$ cat src/rtl/csr_exu.sv
// csr_exu: Zicsr read-modify-write sequencer between decode and the machine-mode CSR file.
module csr_exu #(
  parameter int XLEN = 64
) (
  input  logic            clk,
  input  logic            rst,
  input  logic            inst_valid,
  output logic            inst_ready,
  input  logic [2:0]      funct3,
  input  logic [11:0]     inst_csr_idx,
  input  logic [4:0]      rs1_idx,
  input  logic [XLEN-1:0] rs1_data,
  input  logic [4:0]      rd_idx,
  output logic            csr_rd_ena,
  output logic            csr_wr_ena,
  output logic [11:0]     csr_idx,
  output logic [XLEN-1:0] csr_wr_data,
  input  logic [XLEN-1:0] csr_rd_data,
  output logic            wb_valid,
  input  logic            wb_ready,
  output logic            wb_rd_ena,
  output logic [4:0]      wb_rd_idx,
  output logic [XLEN-1:0] wb_rd_data,
  output logic            wb_illegal
);
  typedef enum logic [1:0] {IDLE, READ, WRITE, RESP} state_t;
  state_t state, state_nxt;
  logic [2:0] f3;
  logic [11:0] idx;
  logic [4:0] rs1, rd;
  logic [XLEN-1:0] src, old_val;
  logic op_rw, op_rs, op_rc, do_write, do_read, illegal;
  assign op_rw = f3[1:0] == 2'b01;
  assign op_rs = f3[1:0] == 2'b10;
  assign op_rc = f3[1:0] == 2'b11;
  assign do_write = op_rw | ((op_rs | op_rc) & (rs1 != 5'd0));
  assign do_read = ~(op_rw & (rd == 5'd0));
  // Writes into the read-only CSR quadrant (addr[11:10]==11) trap.
  assign illegal = (f3[1:0] == 2'b00) | (do_write & (idx[11:10] == 2'b11));
  always_ff @(posedge clk or posedge rst)
    if (rst) state <= IDLE;
    else state <= state_nxt;
  always_ff @(posedge clk or posedge rst) begin
    if (rst) begin
      f3 <= '0;
      idx <= '0;
      rs1 <= '0;
      rd <= '0;
      src <= '0;
      old_val <= '0;
    end else begin
      if (state == IDLE && inst_valid) begin
        f3 <= funct3;
        idx <= inst_csr_idx;
        rs1 <= rs1_idx;
        rd <= rd_idx;
        src <= funct3[2] ? {{(XLEN-5){1'b0}}, rs1_idx} : rs1_data;
      end
      if (state == READ) old_val <= csr_rd_ena ? csr_rd_data : '0;
    end
  end
  always_comb begin
    state_nxt = state;
    case (state)
      IDLE:  state_nxt = inst_valid ? READ : IDLE;
      READ:  state_nxt = WRITE;
      WRITE: state_nxt = RESP;
      RESP:  state_nxt = wb_ready ? IDLE : RESP;
      default: state_nxt = IDLE;
    endcase
  end
  always_comb begin
    inst_ready = (state == IDLE) & ~rst;
    csr_rd_ena = (state == READ) & do_read & ~illegal;
    csr_wr_ena = (state == WRITE) & do_write & ~illegal;
    csr_idx = (state == READ || state == WRITE) ? idx : '0;
    csr_wr_data = (state != WRITE) ? '0 : op_rs ? (old_val | src) : op_rc ? (old_val & ~src) : src;
    wb_valid = state == RESP;
    wb_rd_ena = (state == RESP) & ~illegal & (rd != 5'd0);
    wb_rd_idx = (state == RESP) ? rd : '0;
    wb_rd_data = (state == RESP) ? old_val : '0;
    wb_illegal = (state == RESP) & illegal;
  end
endmodule

$ cat config.mk
export PLATFORM = ihp-sg13g2
export DESIGN_NAME = csr_exu
export DESIGN_NICKNAME = d
export VERILOG_FILES = /design/src/rtl/csr_exu.sv
export SDC_FILE = /design/constraint.sdc
export NUM_CORES = 1
export LEC_CHECK = 0
export BUFFER_PORTS_ARGS = -buffer_cell sg13g2_buf_2
export CAP_MARGIN = 20
export CORE_MARGIN = 25
export CORE_UTILIZATION = 40
export DETAILED_ROUTE_END_ITERATION = 8
export PLACE_DENSITY = 0.72
export SETUP_SLACK_MARGIN = 0.4
export SYNTH_ARGS = -nofsm -noshare
export SYNTH_HDL_FRONTEND = slang
export SYNTH_SLANG_ARGS = --single-unit
$ cat constraint.sdc
create_clock -name clk -period 4.2 [get_ports clk]
set_clock_uncertainty 0.2 [all_clocks]
set_input_delay 0.63 -clock clk [delete_from_list [all_inputs] [get_ports clk]]
set_output_delay 0.63 -clock clk [all_outputs]
set_load 0.1 [all_outputs]
==> results of run 1 <==
cell type report:
class                      instances  area (µm²)  share of cell area
clock inverter                     6       32.66            0.001721
sequential                       154        7544              0.3975
multi-input combinational        651        5897              0.3107
timing repair buffer             425        3642              0.1919
inverter                          66       359.3             0.01893
clock buffer                      49        1504             0.07925
flip-flops by register name, indices dropped and copies added (netlist names):
register	count
f3	2
rd	5
idx	12
src	64
old_val	64
state	2
rs1	5
power groups by stage:
stage,clock network (W),logic [W],registers [W]
after floorplan,0,0.00269,0.00298
after global placement,0,0.00328,0.00307
after detailed placement,0,0.00331,0.00307
after CTS,0.00166,0.00332,0.00306
after global routing,0.00173,0.00352,0.00311
final,0.00164,0.00330,0.00306
path summary, 6_finish.rpt:
kind | from | endpoint | slack (ns) | cells after the start
max reg2reg | f3[1] | old_val[57] | 2.00 | 10
max in group asynchronous | rst | old_val[5] | 2.45 | 6
min in group asynchronous | rst | f3[0] | 0.37 | 2
max | f3[1] | csr_wr_data[14] | 1.50 | 8
min | src[17] | src[17] | 0.09 | 2
min reg2reg | src[17] | src[17] | 0.09 | 2
kinds of logic (layout without fill, tap and decap cells):
| group | count (synthesis) | in the layout | synth area share |
|---|---|---|---|
| simple gates | 425 | 425 | 0.2385 |
| compound gates | 202 | 202 | 0.1327 |
| flops | 154 | 154 | 0.5130 |
| buf+inv | 140 | 546 | 0.08612 |
| mux | 24 | 24 | 0.02961 |
critical path, delay by kind of cell (launching register included):
kind	cells	cell delay (ns)
buffers and inverters	6	1.12
DFF	1	0.21
AOI/OAI and AO/OA	1	0.10
and+or+nand+nor	1	0.07
per-stage QoR:
stage	util	instance area, µm²	worst slack [ns]
CTS	0.5256	18980	1.431
floorplan	-	14710	0.5393
global placement	0.4831	17440	1.898
finish	0.5256	18980	1.501
detailed placement	0.4831	17440	1.864
global route	0.5256	18980	1.258
layout by cell type, fill, tap and decap left out:
cell / netlist / routed
a21o_2: 1 / 1
a21oi_1: 8 / 8
a22oi_1: 64 / 64
and2_1: 83 / 83
buf_1: 40 / 118
buf_16: 6 / 16
buf_2: 13 / 307
buf_8: 1 / 33
dfrbpq_1: 154 / 154
inv_1: 66 / 72
mux2_1: 24 / 24
nand2_1: 134 / 134
nand2b_1: 63 / 63
nand3b_1: 1 / 1
nor2_1: 69 / 69
nor2b_1: 70 / 70
nor2b_2: 1 / 1
nor3_1: 3 / 3
nor4_2: 1 / 1
o21ai_1: 129 / 129
routing by layer:
metal | track usage | vias to the layer above | wire [µm]
Metal1 | - | 3985 | -
Metal2 | 0.2201 | 3557 | 21050
Metal3 | 0.1418 | 155 | 17670
Metal4 | 0.001415 | 2 | 1182
Metal5 | 0 | - | 49
==> summary.md, run 1 <==
| Metric | Value |
|---|---|
| Setup violations, final | 0 |
| FF+latch count, synth | 154 |
| Most common cell in the netlist | dfrbpq_1 |
| TritonCTS buffer count | 49 |
| Leak | 1188 nW |
| Synthesized instance count | 945 |
| Synth warnings | 1 |
| Critical Path RT | 3.37 ns |
| P_sw | 0.003230 W |
| Yosys top cell by area | dfrbpq_1 |
| Synth-to-Final Area Change | 29.04% |
| GRT Util Overall | 0.08879 |
| Resized Gates After CTS | 0 |
| First-pass GRT wire length | 58.61 mm |
| # H-tree levels | 5 |
| # DRC | 0 |
| Hold Slack | 0.09254 ns |
| Post-route minimum period | 2.699 ns |
| WL per Instance | 29.58 µm |
| I/O pin count | 308 |
| Fin. Hold Viols | 0 |
| WL final | 39.96 mm |
| Hold-fix buffers at CTS | 0 |
| Most frequent CP cell | buf_1 |
| Ant. Diodes | 0 |
| Ys flop type | dfrbpq_1 |
| Final Cycle Share | 0.6427 |
| Layout cell share with drive strength beyond 1 | 0.2657 |
| Crit path cell chain | buf_1 -> buf_1 -> buf_1 -> buf_1 -> buf_1 -> a22oi_1 -> nor2_1 -> buf_2 |
| Die width | 241.8 µm |
| Largest stage delay, worst path | 0.22 ns |
| Worst Path Max Fanout | 8 |
| Mapped Area | 14710 µm² |
| Initial antenna violation count | 0 |
| Power per Cell Area | 421.1 nW/µm² |
| Grt ovf | 0 |
| Largest net degree at the start of global routing | 17 |
| Post-CTS Setup Inserts | 0 |
| CTS tree | done |
| DR vias | 7699 |
| Internal power | 0.004762 W |
| Post-synth top cells | dfrbpq_1 (154), nand2_1 (134), o21ai_1 (129), and2_1 (83), nor2b_1 (70) |
| Hpwl dp | 33.06 mm |
| Die footprint | 58440 µm² |
| HP Class | register to register |
| Total negative setup slack | 0 ns |
| Max_cap viols | 0 |
| Filler cells | 2129 |
| Final GP Congestion | 0.5858 |
| Detail Route Antenna Nets | 0 |
| Slew of the pin with the lowest slew margin | 0.2937 ns |
| Drt first pass iters | 5 |
| Starting Density | 0.4073 |
| Reg power frac | 0.382 |
| Arr. time, crit path | 1.87 ns |
| Synth Area per Inst | 15.56 µm² |
| Via density | 5.699 |
| Slowest CP cell | buf_2 |
| Status | finished, violations left |
| FMAX | 370.5 MHz |
| Slew Viols, Final | 0 |
| Failing checks | fanout limit |
| Clk buf depth | 3 |
| Vias in the first global route | 7892 |
| Logic pwr share | 0.413 |
| Mapped Nets | 1102 |
| Num Clock Sinks | 154 |
| Core Region | 36110 µm² |
| CP Launch Type | register |
| Top cell type's share of synthesized area | 0.5130 |
| Sequential area share after synthesis | 0.5130 |
| DR iter-0 viols | 380 |
| # Taps | 0 |
| Worst skew pair latency | 0.38 ns |
| Root Driver | buf_8 |
| Sw frac | 0.4041 |
| CP endpoint kind | output pin |
| Pins over their fanout limit | 1 |
| Die H | 241.8 µm |
| Number of port buffers | 307 |
| Fin nets | 1504 |
| Row cnt | 50 |
| Final cell count without fillers | 1351 |
| Yosys cell types | 21 |
| Relative slew slack | 0.8829 |
| Critical path type | register to output pin |
| Placed cells | 1296 |
| Maximum VDD drop | 8296 µV |
| Clock slew at reported path FFs | 0.03 ns |
| Final Power | 0.007993 W |
| Top post-synthesis cells by area | dfrbpq_1 (51%), o21ai_1 (8.0%), nand2_1 (6.6%) |
| RSZ-0062 raised after global routing | no |
| Clock power frac | 0.205 |
Note: power is estimated with default switching activity, not from simulation.
==> inputs of run 2 (changes only) <==
==> constraint.sdc (replaced) <==
create_clock -name clk -period 2.8 [get_ports clk]
set_clock_uncertainty 0.2 [all_clocks]
set_input_delay 0.42 -clock clk [delete_from_list [all_inputs] [get_ports clk]]
set_output_delay 0.42 -clock clk [all_outputs]
set_load 0.1 [all_outputs]
==> summary.md, run 2 (synthesis gave the netlist of run 1 again) <==
| Metric | Value |
|---|---|
| TritonCTS buffer count | 49 |
| Reg2reg setup slack | 1.04 ns |
| GRT Util Overall | 0.09032 |
| WL per Instance | 29.05 µm |
| Final Cycle Share | 0.7964 |
| DR iter-0 viols | 461 |
| DR vias | 7773 |
| Worst skew pair latency | 0.37 ns |
| Layout cell share with drive strength beyond 1 | 0.2692 |
| Via density | 5.521 |
| Initial antenna violation count | 0 |
| Critical path type | register to output pin |
| Detail Route Antenna Nets | 0 |
| First-pass GRT wire length | 59.75 mm |
| Total negative setup slack | 0 ns |
| Drt first pass iters | 4 |
| Critical Path RT | 2.18 ns |
| Starting Density | 0.4073 |
| I/O pin count | 308 |
| Die footprint | 58440 µm² |
| Grt ovf | 0 |
| Synth-to-Final Area Change | 35.52% |
| Commonest non-fill, non-tap cell in the layout | buf_2 |
| Num Clock Sinks | 154 |
| Most frequent cells in the layout | buf_2 (307), dfrbpq_1 (154), nand2_1 (132) |
| Placed cells | 1306 |
| Fin. Hold Viols | 0 |
| Setup violations, final | 0 |
| Slew of the pin with the lowest slew margin | 0.2594 ns |
| Ant. Diodes | 0 |
| Number of port buffers | 307 |
| Top flop regs | old_val x64, src x64, idx x12 |
| CTS tree | done |
| Core Region | 36110 µm² |
| Worst Path Max Fanout | 8 |
| Status | finished, violations left |
| Metal4 wire len | 1.376 mm |
| WL final | 40.91 mm |
| Pins over their fanout limit | 1 |
| Maximum VDD drop | 7305 µV |
| Slew Viols, Final | 0 |
| Clk buf depth | 3 |
| Metal4 Resource Use GR | 0.003874 |
| DR WL Metal3 | 18.18 mm |
| Leak | 1161 nW |
| GR Layer Usage Metal3 | 0.1460 |
| CP Launch Type | register |
| Root Driver | buf_8 |
| Relative slew slack | 0.8966 |
| Failing checks | fanout limit |
| HP Class | primary input to register |
| Max_cap viols | 0 |
| Worst Setup Slack, final | 0.5700 ns |
| # H-tree levels | 5 |
| # DRC | 0 |
| Clock slew at reported path FFs | 0.03 ns |
| Pre-CTS setup slack | 0.6268 ns |
| GR peak layer | Metal2 |
| RSZ-0062 raised after global routing | no |
| Die width | 241.8 µm |
| Wl on Metal2 | 21.35 mm |
| Fin nets | 1561 |
| # Taps | 0 |
| Post-route minimum period | 2.230 ns |
| CP endpoint kind | output pin |
| Final cell count without fillers | 1408 |
| Vias in the first global route | 8052 |
| Die H | 241.8 µm |
| FMAX | 448.4 MHz |
| Power per Cell Area | 610.2 nW/µm² |
| Metal2 Resource Use GR | 0.2193 |
| Final GP Congestion | 0.5880 |
| Arr. time, crit path | 1.61 ns |
| Row cnt | 50 |
| Hpwl dp | 33.14 mm |
| Largest net degree at the start of global routing | 17 |
==> run 2: cell types whose count changed in the layout (fill, tap and decap cells not counted), sizes merged <==
cell         change
dlygate4sd3     +41
buf             +16
==> run 2: worst paths after layout <==
check | cells after the start | startpoint | end
setup / recovery | 7 | f3[1] | csr_wr_data[41]
hold / removal | 3 | rs1_data[39] | src[39]
max in group asynchronous | 5 | rst | old_val[49]
hold reg to reg | 2 | src[56] | src[56]
min in group asynchronous | 2 | rst | state[0]
setup reg to reg | 8 | f3[1] | old_val[34]
==> run 2: cell type report <==
type,instances,area [µm²]
Clock buffer,49,1504
Timing Repair Buffer,482,4583
Sequential cell,154,7544
Clock inverter,6,32.66
Inverter,66,361.1
Fill cell,2026,16180
Multi-Input combinational cell,651,5906
==> run 2: stage by stage <==
step	power, W	hold slack [ns]	instance area, µm²	util
2_1_floorplan	0.008489	0.06890	14710	-
3_3_place_gp	0.009573	0.08330	17570	0.4867
3_5_place_dp	0.009636	0.08876	17570	0.4867
4_1_cts	0.01217	0.0001364	19690	0.5454
5_1_grt	0.01272	0.001406	19930	0.5520
6_report	0.01216	0.02600	19930	0.5520
==> run 2: critical path, stage by stage, from the launching register on <==
cell,delay (ns)
dfrbpq_1,0.25
buf_2,0.16
buf_1,0.16
buf_2,0.17
nor2b_1,0.13
a22oi_1,0.07
nor2_1,0.07
buf_2,0.23
==> run 2: power by group <==
part	switching [W]	internal (W)	total, W
Clock	0.000758	0.00170	0.00246
Sequential	0.000424	0.00417	0.00460
Combinational	0.00371	0.00140	0.00511
Total	0.00489	0.00727	0.0122
==> run 2: what timing repair did <==
item	4_1_cts	5_1_grt
setup endpoints to repair	57	52
gates resized for setup	2	24
hold buffers	32	9
setup buffers	6	0
hold endpoints to repair	32	9
pin swaps	1	0
==> run 2: layer usage <==
metal | vias to the layer above | part of all wire
Metal5 | - | 0
Metal3 | 160 | 0.44
Metal1 | 4099 | -
Metal4 | 0 | 0.034
Metal2 | 3514 | 0.52
==> inputs of run 3 (changes only) <==
==> constraint.sdc (replaced) <==
create_clock -name clk -period 2.3 [get_ports clk]
set_clock_uncertainty 0.2 [all_clocks]
set_input_delay 0.345 -clock clk [delete_from_list [all_inputs] [get_ports clk]]
set_output_delay 0.345 -clock clk [all_outputs]
set_load 0.1 [all_outputs]
==> summary.md, run 3 (synthesis gave the netlist of run 1 again) <==
| Metric | Value |
|---|---|
| Grt ovf | 0 |
| WL final | 48.86 mm |
| Fin nets | 1683 |
| First-pass GRT wire length | 70.11 mm |
| # H-tree levels | 5 |
| DR WL Metal3 | 19.45 mm |
| Power per Cell Area | 682.4 nW/µm² |
| CP endpoint kind | output pin |
| Vias in the first global route | 8978 |
| GRT Util Overall | 0.1067 |
| Critical Path RT | 1.75 ns |
| HP Class | primary input to register |
| CTS tree | done |
| Ant. Diodes | 0 |
| Most frequent cells in the layout | buf_2 (197), dfrbpq_1 (151), dlygate4sd3_1 (150) |
| Worst Path Max Fanout | 8 |
| WL per Instance | 31.94 µm |
| Synth-to-Final Area Change | 67.95% |
| Core Region | 36110 µm² |
| Root Driver | buf_8 |
| Slowest CP cell | dfrbpq_2 |
| Number of port buffers | 307 |
| Detail Route Antenna Nets | 0 |
| Die H | 241.8 µm |
| Via density | 5.860 |
| I/O pin count | 308 |
| Worst skew pair latency | 0.37 ns |
| Commonest non-fill, non-tap cell in the layout | buf_2 |
| Leak | 1029 nW |
| Wl on Metal2 | 26.23 mm |
| Slew of the pin with the lowest slew margin | 0.3132 ns |
| Num Clock Sinks | 154 |
| Final GP Congestion | 0.5777 |
| Layout cell share with drive strength beyond 1 | 0.3131 |
| DR iter-0 viols | 782 |
| Starting Density | 0.4073 |
| Total negative setup slack | 0 ns |
| # Taps | 0 |
| Fin. Hold Viols | 0 |
| DR vias | 8966 |
| Clock slew at reported path FFs | 0.03 ns |
| Largest net degree at the start of global routing | 17 |
| Post-route minimum period | 1.837 ns |
| Critical path type | register to output pin |
| Failing checks | fanout limit |
| Arr. time, crit path | 1.29 ns |
| Row cnt | 50 |
| Die width | 241.8 µm |
| Die footprint | 58440 µm² |
| TritonCTS buffer count | 49 |
| Metal4 wire len | 3.170 mm |
| Clk buf depth | 3 |
| Pins over their fanout limit | 1 |
| Placement Cell Area | 19220 µm² |
| Initial antenna violation count | 0 |
| Post-route cell area | 24700 µm² |
| Drt first pass iters | 7 |
| Setup violations, final | 0 |
| Maximum VDD drop | 9198 µV |
| Crit path cell chain | buf_2 -> nor2_1 -> a21oi_1 -> nand3b_1 -> buf_4 -> inv_1 -> buf_16 |
| CP delay by family, top | buffers and inverters |
| Slew Viols, Final | 0 |
| Buffers & Inverters on Critical Path | 4 |
| Filler cells | 1552 |
| Hpwl dp | 34.42 mm |
| CP Launch Type | register |
| FMAX | 544.4 MHz |
| Relative slew slack | 0.8751 |
| Status | finished, violations left |
| Top flop regs | old_val x64, src x64, idx x12 |
| Max_cap viols | 0 |
| RSZ-0062 raised after global routing | yes |
| # DRC | 0 |
| Largest stage delay, worst path | 0.23 ns |
| Final Cycle Share | 0.7986 |
-- run 3: cell types whose count changed in the layout (fill, tap and decap cells not counted), sizes merged --
cell / delta
buf: +13
dlygate4sd3: +109
-- run 3: path summary, 6_finish.rpt --
| kind | cells past startpoint | start | to | slack (ns) |
|---|---|---|---|---|
| max | 7 | f3[1] | csr_rd_ena | 0.46 |
| min | 4 | rs1_data[4] | src[4] | 0.04 |
| max reg2reg | 10 | f3[1] | old_val[1] | 0.55 |
| min reg2reg | 2 | src[26] | src[26] | 0.10 |
| max in group asynchronous | 6 | rst | old_val[50] | 0.82 |
| min in group asynchronous | 3 | rst | old_val[41] | 0.42 |
-- run 3: repair_timing --
| item | in CTS | in global routing |
|---|---|---|
| hold endpoints to repair | 150 | 2 |
| endpoints found under the setup margin | 142 | 151 |
| pin swaps | 8 | 15 |
| gates cloned | 0 | 0 |
| hold buffers | 149 | 1 |
| setup buffers | 7 | 5 |
| resized for setup | 166 | 89 |
-- run 3: final cells by class --
type | instances | area [µm²] | share of cell area
clock buffers | 49 | 1504 | 0.06089
clock inverters | 6 | 32.66 | 0.001322
inverters | 66 | 364.7 | 0.01476
multi-input cells | 651 | 6125 | 0.2480
flip-flops and latches | 154 | 7550 | 0.3056
repair buffers | 604 | 9125 | 0.3694
-- run 3: worst min-delay path, cell delays in order --
cell and delay [ns]:
buf_2 0.06, nor2b_1 0.06, a21oi_1 0.05, o21ai_1 0.05
-- run 3: power by group --
| part | switching [W] | internal [W] | total (W) |
|---|---|---|---|
| Clock | 0.000917 | 0.00207 | 0.00299 |
| Combinational | 0.00506 | 0.00318 | 0.00824 |
| Sequential | 0.000543 | 0.00509 | 0.00563 |
| Total | 0.00652 | 0.0103 | 0.0169 |
-- run 3: through the flow --
step | setup slack [ns] | hold WS (ns) | util | power (W) | instances
6_report | 0.4632 | 0.04022 | 0.6841 | 0.01686 | 1530
2_1_floorplan | 0.4495 | 0.06890 | - | 0.01033 | 945
3_3_place_gp | 0.4673 | 0.08056 | 0.5323 | 0.01248 | 1313
5_1_grt | 0.3689 | 0.03372 | 0.6841 | 0.01748 | 1530
3_5_place_dp | 0.4614 | 0.08565 | 0.5323 | 0.01259 | 1313
4_1_cts | 0.3955 | 0.003053 | 0.6676 | 0.01628 | 1524
-- run 3: routing by layer --
| metal | track usage | part of all wire | vias up |
|---|---|---|---|
| Metal5 | 0 | 0.00033 | - |
| Metal4 | 0.009759 | 0.065 | 6 |
| Metal3 | 0.1525 | 0.40 | 402 |
| Metal2 | 0.2794 | 0.54 | 4207 |
| Metal1 | - | - | 4351 |
